[src/rtl/serial_addsub.sv]
// Digit-serial add/subtract engine: DIGIT bits per cycle, WIDTH/DIGIT cycles per operation.
// The result registers are written only at completion, so the last result stays visible while the next operation runs.
module serial_addsub #(
    parameter int WIDTH = 32,
    parameter int DIGIT = 1
) (
    input  logic             clk,
    input  logic             rst_n,
    input  logic [WIDTH-1:0] in1,
    input  logic [WIDTH-1:0] in2,
    input  logic             sub,
    input  logic             ld,
    input  logic             st,
    output logic [WIDTH-1:0] sum,
    output logic             cout,
    output logic             ovf,
    output logic             busy,
    output logic             done
);

    // state  | meaning
    // IDLE   | no operands held, waiting for ld
    // LOADED | operands and mode captured, waiting for st
    // RUN    | one digit processed per edge
    // DONE   | result registered and held
    typedef enum logic [1:0] {IDLE, LOADED, RUN, DONE} state_e;

    localparam int N  = WIDTH / DIGIT;
    localparam int CW = $clog2(N + 1);

    state_e           state_q, state_d;
    logic [WIDTH-1:0] a_q, a_d;
    logic [WIDTH-1:0] b_q, b_d;
    logic [WIDTH-1:0] psum_q, psum_d;
    logic [WIDTH-1:0] sum_q, sum_d;
    logic [CW-1:0]    cnt_q, cnt_d;
    logic             carry_q, carry_d;
    logic             a_msb_q, a_msb_d;
    logic             b_msb_q, b_msb_d;
    logic             cout_q, cout_d;
    logic             ovf_q, ovf_d;

    logic [DIGIT:0]   dsum;
    logic [WIDTH-1:0] psum_shift;

    assign dsum = {1'b0, a_q[DIGIT-1:0]} + {1'b0, b_q[DIGIT-1:0]} + {{DIGIT{1'b0}}, carry_q};
    // New digit enters at the top; after N digits the LSB digit has reached bit 0.
    assign psum_shift = (psum_q >> DIGIT) | (WIDTH'(dsum[DIGIT-1:0]) << (WIDTH - DIGIT));

    always_comb begin
        state_d = state_q;
        a_d     = a_q;
        b_d     = b_q;
        psum_d  = psum_q;
        sum_d   = sum_q;
        cnt_d   = cnt_q;
        carry_d = carry_q;
        a_msb_d = a_msb_q;
        b_msb_d = b_msb_q;
        cout_d  = cout_q;
        ovf_d   = ovf_q;

        if (state_q != RUN && ld) begin
            a_d     = in1;
            b_d     = sub ? ~in2 : in2;
            carry_d = sub;
            a_msb_d = in1[WIDTH-1];
            b_msb_d = sub ? ~in2[WIDTH-1] : in2[WIDTH-1];
        end

        case (state_q)
            IDLE, DONE: begin
                if (ld) begin
                    state_d = st ? RUN : LOADED;
                    cnt_d   = '0;
                end
            end
            LOADED: begin
                if (st) begin
                    state_d = RUN;
                    cnt_d   = '0;
                end
            end
            RUN: begin
                a_d     = a_q >> DIGIT;
                b_d     = b_q >> DIGIT;
                carry_d = dsum[DIGIT];
                psum_d  = psum_shift;
                cnt_d   = cnt_q + CW'(1);
                if (cnt_q == CW'(N - 1)) begin
                    sum_d   = psum_shift;
                    cout_d  = dsum[DIGIT];
                    ovf_d   = (a_msb_q == b_msb_q) && (psum_shift[WIDTH-1] != a_msb_q);
                    state_d = DONE;
                end
            end
            default: state_d = IDLE;
        endcase
    end

    always_ff @(posedge clk or negedge rst_n) begin
        if (!rst_n) begin
            state_q <= IDLE;
            a_q     <= '0;
            b_q     <= '0;
            psum_q  <= '0;
            sum_q   <= '0;
            cnt_q   <= '0;
            carry_q <= 1'b0;
            a_msb_q <= 1'b0;
            b_msb_q <= 1'b0;
            cout_q  <= 1'b0;
            ovf_q   <= 1'b0;
        end else begin
            state_q <= state_d;
            a_q     <= a_d;
            b_q     <= b_d;
            psum_q  <= psum_d;
            sum_q   <= sum_d;
            cnt_q   <= cnt_d;
            carry_q <= carry_d;
            a_msb_q <= a_msb_d;
            b_msb_q <= b_msb_d;
            cout_q  <= cout_d;
            ovf_q   <= ovf_d;
        end
    end

    assign sum  = sum_q;
    assign cout = cout_q;
    assign ovf  = ovf_q;
    assign busy = (state_q == RUN);
    assign done = (state_q == DONE);

endmodule

[config.mk]
export PLATFORM = ihp-sg13g2
export DESIGN_NAME = serial_addsub
export DESIGN_NICKNAME = d
export VERILOG_FILES = /design/src/rtl/serial_addsub.sv
export SDC_FILE = /design/constraint.sdc
export NUM_CORES = 1
export LEC_CHECK = 0
export ABC_AREA = 1
export BUFFER_PORTS_ARGS = -buffer_cell sg13g2_buf_2
export CAP_MARGIN = 30
export CORE_ASPECT_RATIO = 0.75
export CORE_UTILIZATION = 57
export DETAILED_ROUTE_END_ITERATION = 8
export MAX_ROUTING_LAYER = Metal4
export PLACE_DENSITY = 0.82
export REMOVE_ABC_BUFFERS = 1
export SLEW_MARGIN = 20
export SYNTH_ARGS = -nofsm -noshare
export SYNTH_HDL_FRONTEND = slang
export SYNTH_SLANG_ARGS = --single-unit
[constraint.sdc]
create_clock -name clk -period 1.2 [get_ports clk]
set_input_delay 0.12 -clock clk [delete_from_list [all_inputs] [get_ports clk]]
set_output_delay 0.12 -clock clk [all_outputs]
set_load 0.005 [all_outputs]
==> reports/qor.csv, run 1 <==
metric,value,unit
status,"finished, violations left",
clock transition at the registers of the reported paths,0.03,ns
dpl hpwl,17000,µm
Initial Util,0.580,
Fillers,811,
PortBufs,104,
pwr dens,1170,nW/µm²
hold slack,0.0216,ns
mapped cell area,12100,µm²
Remaining DRCs,0,
Design Power,18.5,mW
WL final,25000,µm
max-fanout violation count,1,
CP arrival,1.41,ns
sequential fraction of the synthesis area,0.565,
n_taps,0,
vias in the first global route,5903,
Worst VDD drop,38400,µV
Final Skew,0.00856,ns
fin crit period,1.16,ns
Sink Count,140,
cells after synthesis,717,
worst rel slew slack,0.906,
die area,32900,µm²
Die Wd,204,µm
ant diodes,0,
Core Box Area,21000,µm²
Cells after DPL,881,
CTS max path bufs,3,
share of layout cells above drive strength 1,0.293,
remaining antenna violation count,0,
I/O pins,105,
final hold vios,0,
synth unique cells,23,
Pre-antenna DRT Iters,4,
CP cell instances,nand2_2 > nor2_2 > nand3_1 > nor3_2 > buf_8 > buf_4 > nand2_2 > nand2_2,
fmax,0.861,GHz
Final Max Slew Viols,0,
TNS Setup,0,ns
Root Buffer,buf_8,
routability cong.,0.596,
pin count of the biggest net entering global routing,17,
worst setup margin,0.0386,ns
GRT Util Overall,0.143,
Max-Cap Viols,0,
Worst setup SP type,flip-flop,
wire length per cell,25.1,µm
most frequent cells in the layout,"nand2_1, dfrbpq_1, buf_2",
Skew-Pair Late Insertion Delay,0.37,ns
CTS buffer count,49,
worst r2r path cells,8,
post-DR vias/cell,5.81,
Finished Layout Cells,996,
LEAKAGE,476,nW
Crit path required time,1.45,ns
total number of vias,5785,
Final setup viols,0,
worst setup path category,reg -> reg,
Final Cycle Share,0.968,
area grow syn2layout,30.4,%
first-pass GRT wire length,39600,µm
worst hold path class,in -> async,
pre-CTS setup slack,0.0156,ns
row count,33,
CTS tree,done,
"FF+latch count, synth",140,
worst-path fanout max,8,
multi-input logic area,4480,µm²
Worst Tran Pin Value,0.236,ns
register area,6860,µm²
"leading cell type in the layout, fill and taps excluded",nand2_1,
chip height,161,µm
Initial DRC Count,467,
final net count,1055,
critical path's slowest cell,dfrbpq_2,
failing checks,fanout limit,
initial antenna violation count,0,
htree depth,5,
R2R Setup Slk,0.04,ns
max incr delay on CP,0.19,ns
syn_area_per_cell,16.9,µm²
Ys Warns,1,
grt total ovfl,0,
CP Capture Type,flip-flop,
Most Frequent Cell on Critical Path,nand2_2,
## state kept, by name, indices dropped and copies added (netlist names)
| signal | cells |
|---|---|
| carry_q | 1 |
| psum_q | 31 |
| a_q | 32 |
| b_q | 32 |
| cnt_q | 6 |
| ovf | 1 |
| a_msb_q | 1 |
| state_q | 2 |
| sum | 32 |
| cout | 1 |
| b_msb_q | 1 |
## worst max-delay path, delay by kind of cell (launching register included)
kind / cells / cell delay, ns
buffers and inverters: 2 / 0.24
AND/OR/NAND/NOR: 6 / 0.60
flip-flops: 1 / 0.19
## power breakdown
part | internal [mW] | total (mW) | switching (mW)
registers | 8.70 | 9.41 | 0.709
clock network | 3.98 | 5.72 | 1.75
logic | 1.41 | 3.37 | 1.96
total | 14.1 | 18.5 | 4.42
## layout make-up
| cell class | instances | area share |
|---|---|---|
| Timing Repair Buffer | 258 | 0.173 |
| Clock inverter | 12 | 0.00412 |
| Clock buffer | 49 | 0.0949 |
| Inverter | 34 | 0.0125 |
| Multi-Input combinational cell | 503 | 0.283 |
| Sequential cell | 140 | 0.433 |
## cell families after synthesis
family	count (synthesis)	share of synthesized area
xor+xnor	32	0.0382
simple gates	425	0.294
mux	1	0.00149
compound gates	45	0.0346
buf+inv	74	0.0671
flops	140	0.565
## path summary, 6_finish.rpt
check | end | startpoint
worst max register to register | sum[18] | cnt_q[1]
worst min register to register | sum[17] | sum[17]
min in group clk | b_q[16] | in2[16]
worst min-delay path | sum[7] | rst_n
max in group asynchronous | b_q[28] | rst_n
worst max-delay path | sum[18] | cnt_q[1]
## Yosys cell counts (all sizes together)
| cell | count | area (µm²) |
|---|---|---|
| nand4 | 1 | 10.9 |
| buf | 40 | 621 |
| a22oi | 1 | 10.8 |
| nor2 | 24 | 185 |
| nor3 | 1 | 16.3 |
| mux2 | 1 | 18.1 |
| inv | 34 | 194 |
| dfrbpq | 140 | 6860 |
| xor2 | 32 | 464 |
| nand2b | 2 | 18.1 |
| nand2 | 326 | 2700 |
| nand3 | 71 | 644 |
| a21oi | 22 | 210 |
| o21ai | 22 | 200 |
## through the flow
step | util | area (µm²)
detailed placement | 0.636 | 13300
global placement | 0.636 | 13300
CTS | 0.748 | 15700
floorplan | - | 11500
finish | 0.756 | 15800
global route | 0.756 | 15800
## layer usage
layer   wire length (µm)  GRT usage
Metal2             14400      0.290
Metal3              9380      0.136
Metal4              1230    0.00510
Metal5                 0          -
## repair_timing
action	CTS	global route
gates resized for setup	6	18
setup buffers	0	8
hold buffers	46	0
setup endpoints to repair	1	75
hold endpoints to repair	47	0
pin swaps	0	5
Power figures use the tool's default switching activity.
==> run 2, diff against run 1 <==
--- a/config.mk
+++ b/config.mk
@@ -7,12 +7,11 @@
 export LEC_CHECK = 0
 export ABC_AREA = 1
 export BUFFER_PORTS_ARGS = -buffer_cell sg13g2_buf_2
-export CAP_MARGIN = 30
 export CORE_ASPECT_RATIO = 0.75
 export CORE_UTILIZATION = 57
 export DETAILED_ROUTE_END_ITERATION = 8
 export MAX_ROUTING_LAYER = Metal4
-export PLACE_DENSITY = 0.82
+export PLACE_DENSITY_LB_ADDON = 0.25
 export REMOVE_ABC_BUFFERS = 1
 export SLEW_MARGIN = 20
 export SYNTH_ARGS = -nofsm -noshare
==> constraint.sdc (replaced) <==
create_clock -name clk -period 1.2 [get_ports clk]
set_input_delay 0 -clock clk [delete_from_list [all_inputs] [get_ports clk]]
set_output_delay 0 -clock clk [all_outputs]
set_load 0.005 [all_outputs]
==> run 2 against run 1 <==
Net effect: the flow still finishes with violations (fanout limit); die area stayed put; critical path depth is 1 higher; register-to-register slack hardly changed; flip-flop and latch count stayed put; routed wire length is 5.7% lower; hold slack better by 0.020 ns; worst setup slack better by 0.012 ns; final area is 1.2% higher; global-route usage is 0.33 points lower; count of clock-buffer cells in the layout stayed put; critical endpoint is now sum[20]; largest cell class unchanged.
==> reports/qor.csv, run 2 (synthesized netlist as in run 1, its figures left out) <==
metric,value,unit,change
GRT Util Overall,0.140,,-0.00332
fin crit period,1.15,ns,-0.0120 ns
worst hold path class,in -> async,,
wire length per cell,23.3,µm,-7.1%
most frequent cells in the layout,"nand2_1, dfrbpq_1, buf_2",,
Sink Count,140,,unchanged
pwr dens,1140,nW/µm²,-2.4%
Initial Util,0.580,,unchanged
Die Wd,204,µm,unchanged
total number of vias,5602,,-3.2%
LEAKAGE,458,nW,-3.7%
WL final,23600,µm,-5.7%
status,"finished, violations left",,
Core Box Area,21000,µm²,unchanged
Finished Layout Cells,1011,,+1.5%
fmax,0.870,GHz,+1.0%
CP arrival,1.40,ns,about the same
I/O pins,105,,unchanged
die area,32900,µm²,unchanged
htree depth,5,,unchanged
RSZ-0062 raised after global routing,yes,,
Skew-Pair Late Insertion Delay,0.37,ns,about the same
worst-path fanout max,8,,unchanged
worst setup path category,reg -> reg,,
CTS tree,done,,
pin count of the biggest net entering global routing,17,,unchanged
n_taps,0,,unchanged
grt total ovfl,0,,unchanged
Remaining DRCs,0,,unchanged
area grow syn2layout,32.0,%,
Worst VDD drop,24200,µV,-37%
"leading cell type in the layout, fill and taps excluded",nand2_1,,
Root Buffer,buf_8,,
CTS max path bufs,3,,unchanged
row count,33,,unchanged
PortBufs,104,,unchanged
failing checks,fanout limit,,
Crit path required time,1.45,ns,about the same
Fillers,835,,+3.0%
pre-CTS setup slack,-0.0477,ns,-0.0632 ns
final hold vios,0,,unchanged
remaining antenna violation count,0,,unchanged
clock transition at the registers of the reported paths,0.03,ns,about the same
Final Cycle Share,0.958,,-0.0100
hold slack,0.0415,ns,+0.0199 ns
CTS buffer count,49,,unchanged
first-pass GRT wire length,39000,µm,-1.4%
Max-Cap Viols,0,,unchanged
Pre-antenna DRT Iters,5,,+1
Worst setup SP type,flip-flop,,
initial antenna violation count,0,,unchanged
final net count,1070,,+1.4%
Worst Tran Pin Value,0.249,ns,+0.0131 ns
chip height,161,µm,unchanged
dpl hpwl,16300,µm,-3.9%
share of layout cells above drive strength 1,0.278,,-0.0152
post-DR vias/cell,5.54,,-4.6%
vias in the first global route,5948,,+0.76%
Initial DRC Count,346,,-26%
Final Skew,0.00864,ns,+0.0000790 ns
Final Max Slew Viols,0,,unchanged
routability cong.,0.613,,+2.9%
max-fanout violation count,1,,unchanged
Cells after DPL,873,,-0.91%
CP Capture Type,flip-flop,,
worst rel slew slack,0.901,,-0.00524
ant diodes,0,,unchanged
Final setup viols,0,,unchanged
worst setup margin,0.0506,ns,+0.0120 ns
==> run 2: cell type report <==
cell class	count	area [µm²]	area share
Clock buffer	49	1500	0.0938
Clock inverter	12	65.3	0.00407
Inverter	34	196	0.0122
Multi-Input combinational cell	503	4480	0.279
Sequential cell	140	6860	0.428
Timing Repair Buffer	273	2920	0.182
==> run 2: path summary, 6_finish.rpt <==
path	from	to	slack, ns	cells after the start
hold reg to reg	sum[21]	sum[21]	0.28	2
setup reg to reg	cnt_q[0]	sum[20]	0.05	9
min in group clk	in1[23]	a_q[23]	0.19	4
hold / removal	rst_n	psum_q[9]	0.04	2
max in group asynchronous	rst_n	b_q[11]	0.77	3
setup / recovery	cnt_q[0]	sum[20]	0.05	9
==> run 2: where the power goes <==
| group | switching [mW] | internal (mW) | total [mW] |
|---|---|---|---|
| Clock | 1.69 | 3.98 | 5.67 |
| Sequential | 0.690 | 8.70 | 9.39 |
| Combinational | 1.87 | 1.34 | 3.21 |
| Total | 4.26 | 14.0 | 18.3 |
==> run 2: per-layer routing <==
metal	up-vias	GRT usage	wire, µm
Metal3	116	0.139	9260
Metal4	0	0.00152	699
Metal2	2534	0.278	13600
Metal1	2952	-	-
Metal5	-	-	0
==> run 2: critical path, cell delays in order (launching register included) <==
cell and delay (ns):
dfrbpq_1 0.19, nand2_2 0.07, nor2_2 0.08, nand3_1 0.18, nor3_2 0.14, buf_2 0.12
buf_8 0.09, buf_8 0.09, nand2_2 0.05, nand2_2 0.03
==> run 2: timing repair <==
action                                 in CTS  in global routing
pin swaps                                   0                  5
setup endpoints to repair                  12                103
hold buffers                               68                  0
endpoints found under the hold margin      69                  0
setup buffers                               1                  8
resized for setup                           7                 17
cloned                                      0                  0
==> run 2: stage by stage <==
stage	total power, mW	cell area [µm²]	setup TNS, ns	util
2_1_floorplan	11.2	11500	-179.99	-
3_3_place_gp	12.1	13200	0	0.629
3_5_place_dp	12.3	13200	-0.339	0.629
4_1_cts	18.2	15900	-0.000412	0.759
5_1_grt	19.1	16000	-0.249	0.765
6_report	18.3	16000	0	0.765
==> run 3, diff against run 2 <==
==> constraint.sdc (replaced) <==
create_clock -name clk -period 1.2 [get_ports clk]
set_input_delay 0.18 -clock clk [delete_from_list [all_inputs] [get_ports clk]]
set_output_delay 0.18 -clock clk [all_outputs]
set_load 0.005 [all_outputs]
==> run 3 against run 2 <==
Net effect: hold slack got worse by 0.029 ns; critical path type unchanged; highest routed layer unchanged; the run still ends with fanout limit unresolved; largest power group unchanged; maximum frequency fell by 0.64%; largest cell class unchanged; utilization fell by 2.3 points.
==> reports/qor.csv, run 3 (synthesized netlist as in run 1, its figures left out) <==
metric,value,unit,change
htree depth,5,,unchanged
fin crit period,1.16,ns,+0.00736 ns
Worst Tran Pin Value,0.235,ns,-0.0144 ns
CTS buffer count,49,,unchanged
worst setup margin,0.0433,ns,-0.00736 ns
area grow syn2layout,28.0,%,
Initial Util,0.580,,unchanged
worst r2r path cells,8,,-1
Crit path required time,1.45,ns,about the same
CTS tree,done,,
Core Box Area,21000,µm²,unchanged
Pre-antenna DRT Iters,4,,-1
Final Cycle Share,0.964,,+0.00613
worst setup path category,reg -> reg,,
first-pass GRT wire length,35400,µm,-9.2%
ant diodes,0,,unchanged
final net count,1042,,-2.6%
max-fanout violation count,1,,unchanged
final hold vios,0,,unchanged
register share of total power,0.512,,-0.002
Worst setup SP type,flip-flop,,
Gate power share,0.178,,+0.002
Worst VDD drop,32800,µV,+35%
routability cong.,0.615,,+0.31%
clock transition at the registers of the reported paths,0.03,ns,about the same
dpl hpwl,15800,µm,-3.3%
WHS Path Cells,3,,
vias in the first global route,5562,,-6.5%
Final setup viols,0,,unchanged
GRT Util Overall,0.127,,-0.0124
Initial DRC Count,248,,-28%
grt total ovfl,0,,unchanged
die area,32900,µm²,unchanged
Cells after DPL,876,,+0.34%
Max-Cap Viols,0,,unchanged
PortBufs,104,,unchanged
pin count of the biggest net entering global routing,17,,unchanged
Sink Count,140,,unchanged
pre-CTS setup slack,0.00132,ns,+0.0490 ns
worst-path fanout max,8,,unchanged
Final Max Slew Viols,0,,unchanged
Remaining DRCs,0,,unchanged
wire length on Metal2,12600,µm,-7.4%
Psw,4.20,mW,-1.4%
P_int,14.1,mW,+0.60%
worst rel slew slack,0.906,,+0.00572
worst hold path class,in -> reg,,
Die Wd,204,µm,unchanged
failing checks,fanout limit,,
remaining antenna violation count,0,,unchanged
CP arrival,1.40,ns,about the same
share of layout cells above drive strength 1,0.306,,+0.0283
CP Capture Type,flip-flop,,
status,"finished, violations left",,
LEAKAGE,471,nW,+2.9%
initial antenna violation count,0,,unchanged
pwr dens,1180,nW/µm²,+3.2%
routed wl Metal3,8990,µm,-2.8%
Skew-Pair Late Insertion Delay,0.37,ns,about the same
Root Buffer,buf_8,,
total number of vias,5362,,-4.3%
wire length per cell,22.4,µm,-4.0%
n_taps,0,,unchanged
final instance area,15600,µm²,-3.0%
post-DR vias/cell,5.45,,-1.6%
CTS max path bufs,3,,unchanged
Final Core Density,0.742,,-0.0228
Finished Layout Cells,983,,-2.8%
fmax,0.865,GHz,-0.64%
RSZ-0062 raised after global routing,yes,,
chip height,161,µm,unchanged
Area after DPL,13200,µm²,+0.33%
Final Skew,0.00880,ns,+0.000157 ns
most frequent cells in the layout,"nand2_1, dfrbpq_1, buf_2",,
WL final,22000,µm,-6.6%
switching share of power,0.229,,-0.00354
routed wl Metal4,401,µm,-43%
I/O pins,105,,unchanged
row count,33,,unchanged
"leading cell type in the layout, fill and taps excluded",nand2_1,,
Clock Power Share,0.310,,about the same
run 3: cell count changes in the layout (fill, tap and decap cells not counted), sizes merged:
cell / previous run / this run
dlygate4sd3: 68 / 26
buf: 254 / 268
run 3: metal layers:
metal	global-route usage	share of wire
Metal5	-	0
Metal4	0	0.018
Metal3	0.133	0.41
Metal2	0.247	0.57
run 3: layout make-up:
| class | count | area, µm² |
|---|---|---|
| Multi-Input combinational cell | 503 | 4490 |
| Clock buffer | 49 | 1500 |
| Clock inverter | 12 | 65.3 |
| Timing Repair Buffer | 245 | 2430 |
| Fill cell | 902 | 5400 |
| Inverter | 34 | 201 |
| Sequential cell | 140 | 6860 |
run 3: path summary, 6_finish.rpt:
check                      slack (ns)        from         end
max                              0.04    cnt_q[1]     sum[22]
min                              0.01      in1[9]      a_q[9]
max reg2reg                      0.04    cnt_q[1]     sum[22]
min reg2reg                      0.28  psum_q[25]     sum[24]
max in group asynchronous        0.65       rst_n     a_q[19]
min in group asynchronous        0.21       rst_n  psum_q[12]
run 3: critical path: stages, from the launching register on:
cell      delay (ns)
dfrbpq_2        0.19
nand2_2         0.07
nor2_2          0.10
nand3_1         0.18
nor3_2          0.17
buf_2           0.15
buf_8           0.10
nand2_2         0.06
nand2_2         0.04
run 3: metrics by stage:
step	TNS [ns]	hold slack (ns)	power, mW
finish	0	0.0127	18.3
detailed placement	0	0.279	12.3
floorplan	-180.17	0.271	11.2
global route	-0.336	0.00587	19.1
global placement	0	0.275	12.1
CTS	-0.00101	0.00258	18.2
run 3: power groups by stage:
stage               clock, mW  sequential, mW  combinational [mW]
floorplan                   0            9.20                1.95
global placement            0            9.35                2.79
detailed placement          0            9.40                2.91
CTS                      5.70            9.36                3.10
global route             5.94            9.50                3.69
finish                   5.66            9.37                3.26
run 3: repair_timing:
item                       CTS  global route
hold endpoints to repair    23             3
setup buffers                5            15
cloned                       0             0
setup endpoints to repair    4           103
pin swaps                    1            14
hold buffers                23             3
gates resized for setup     12            28
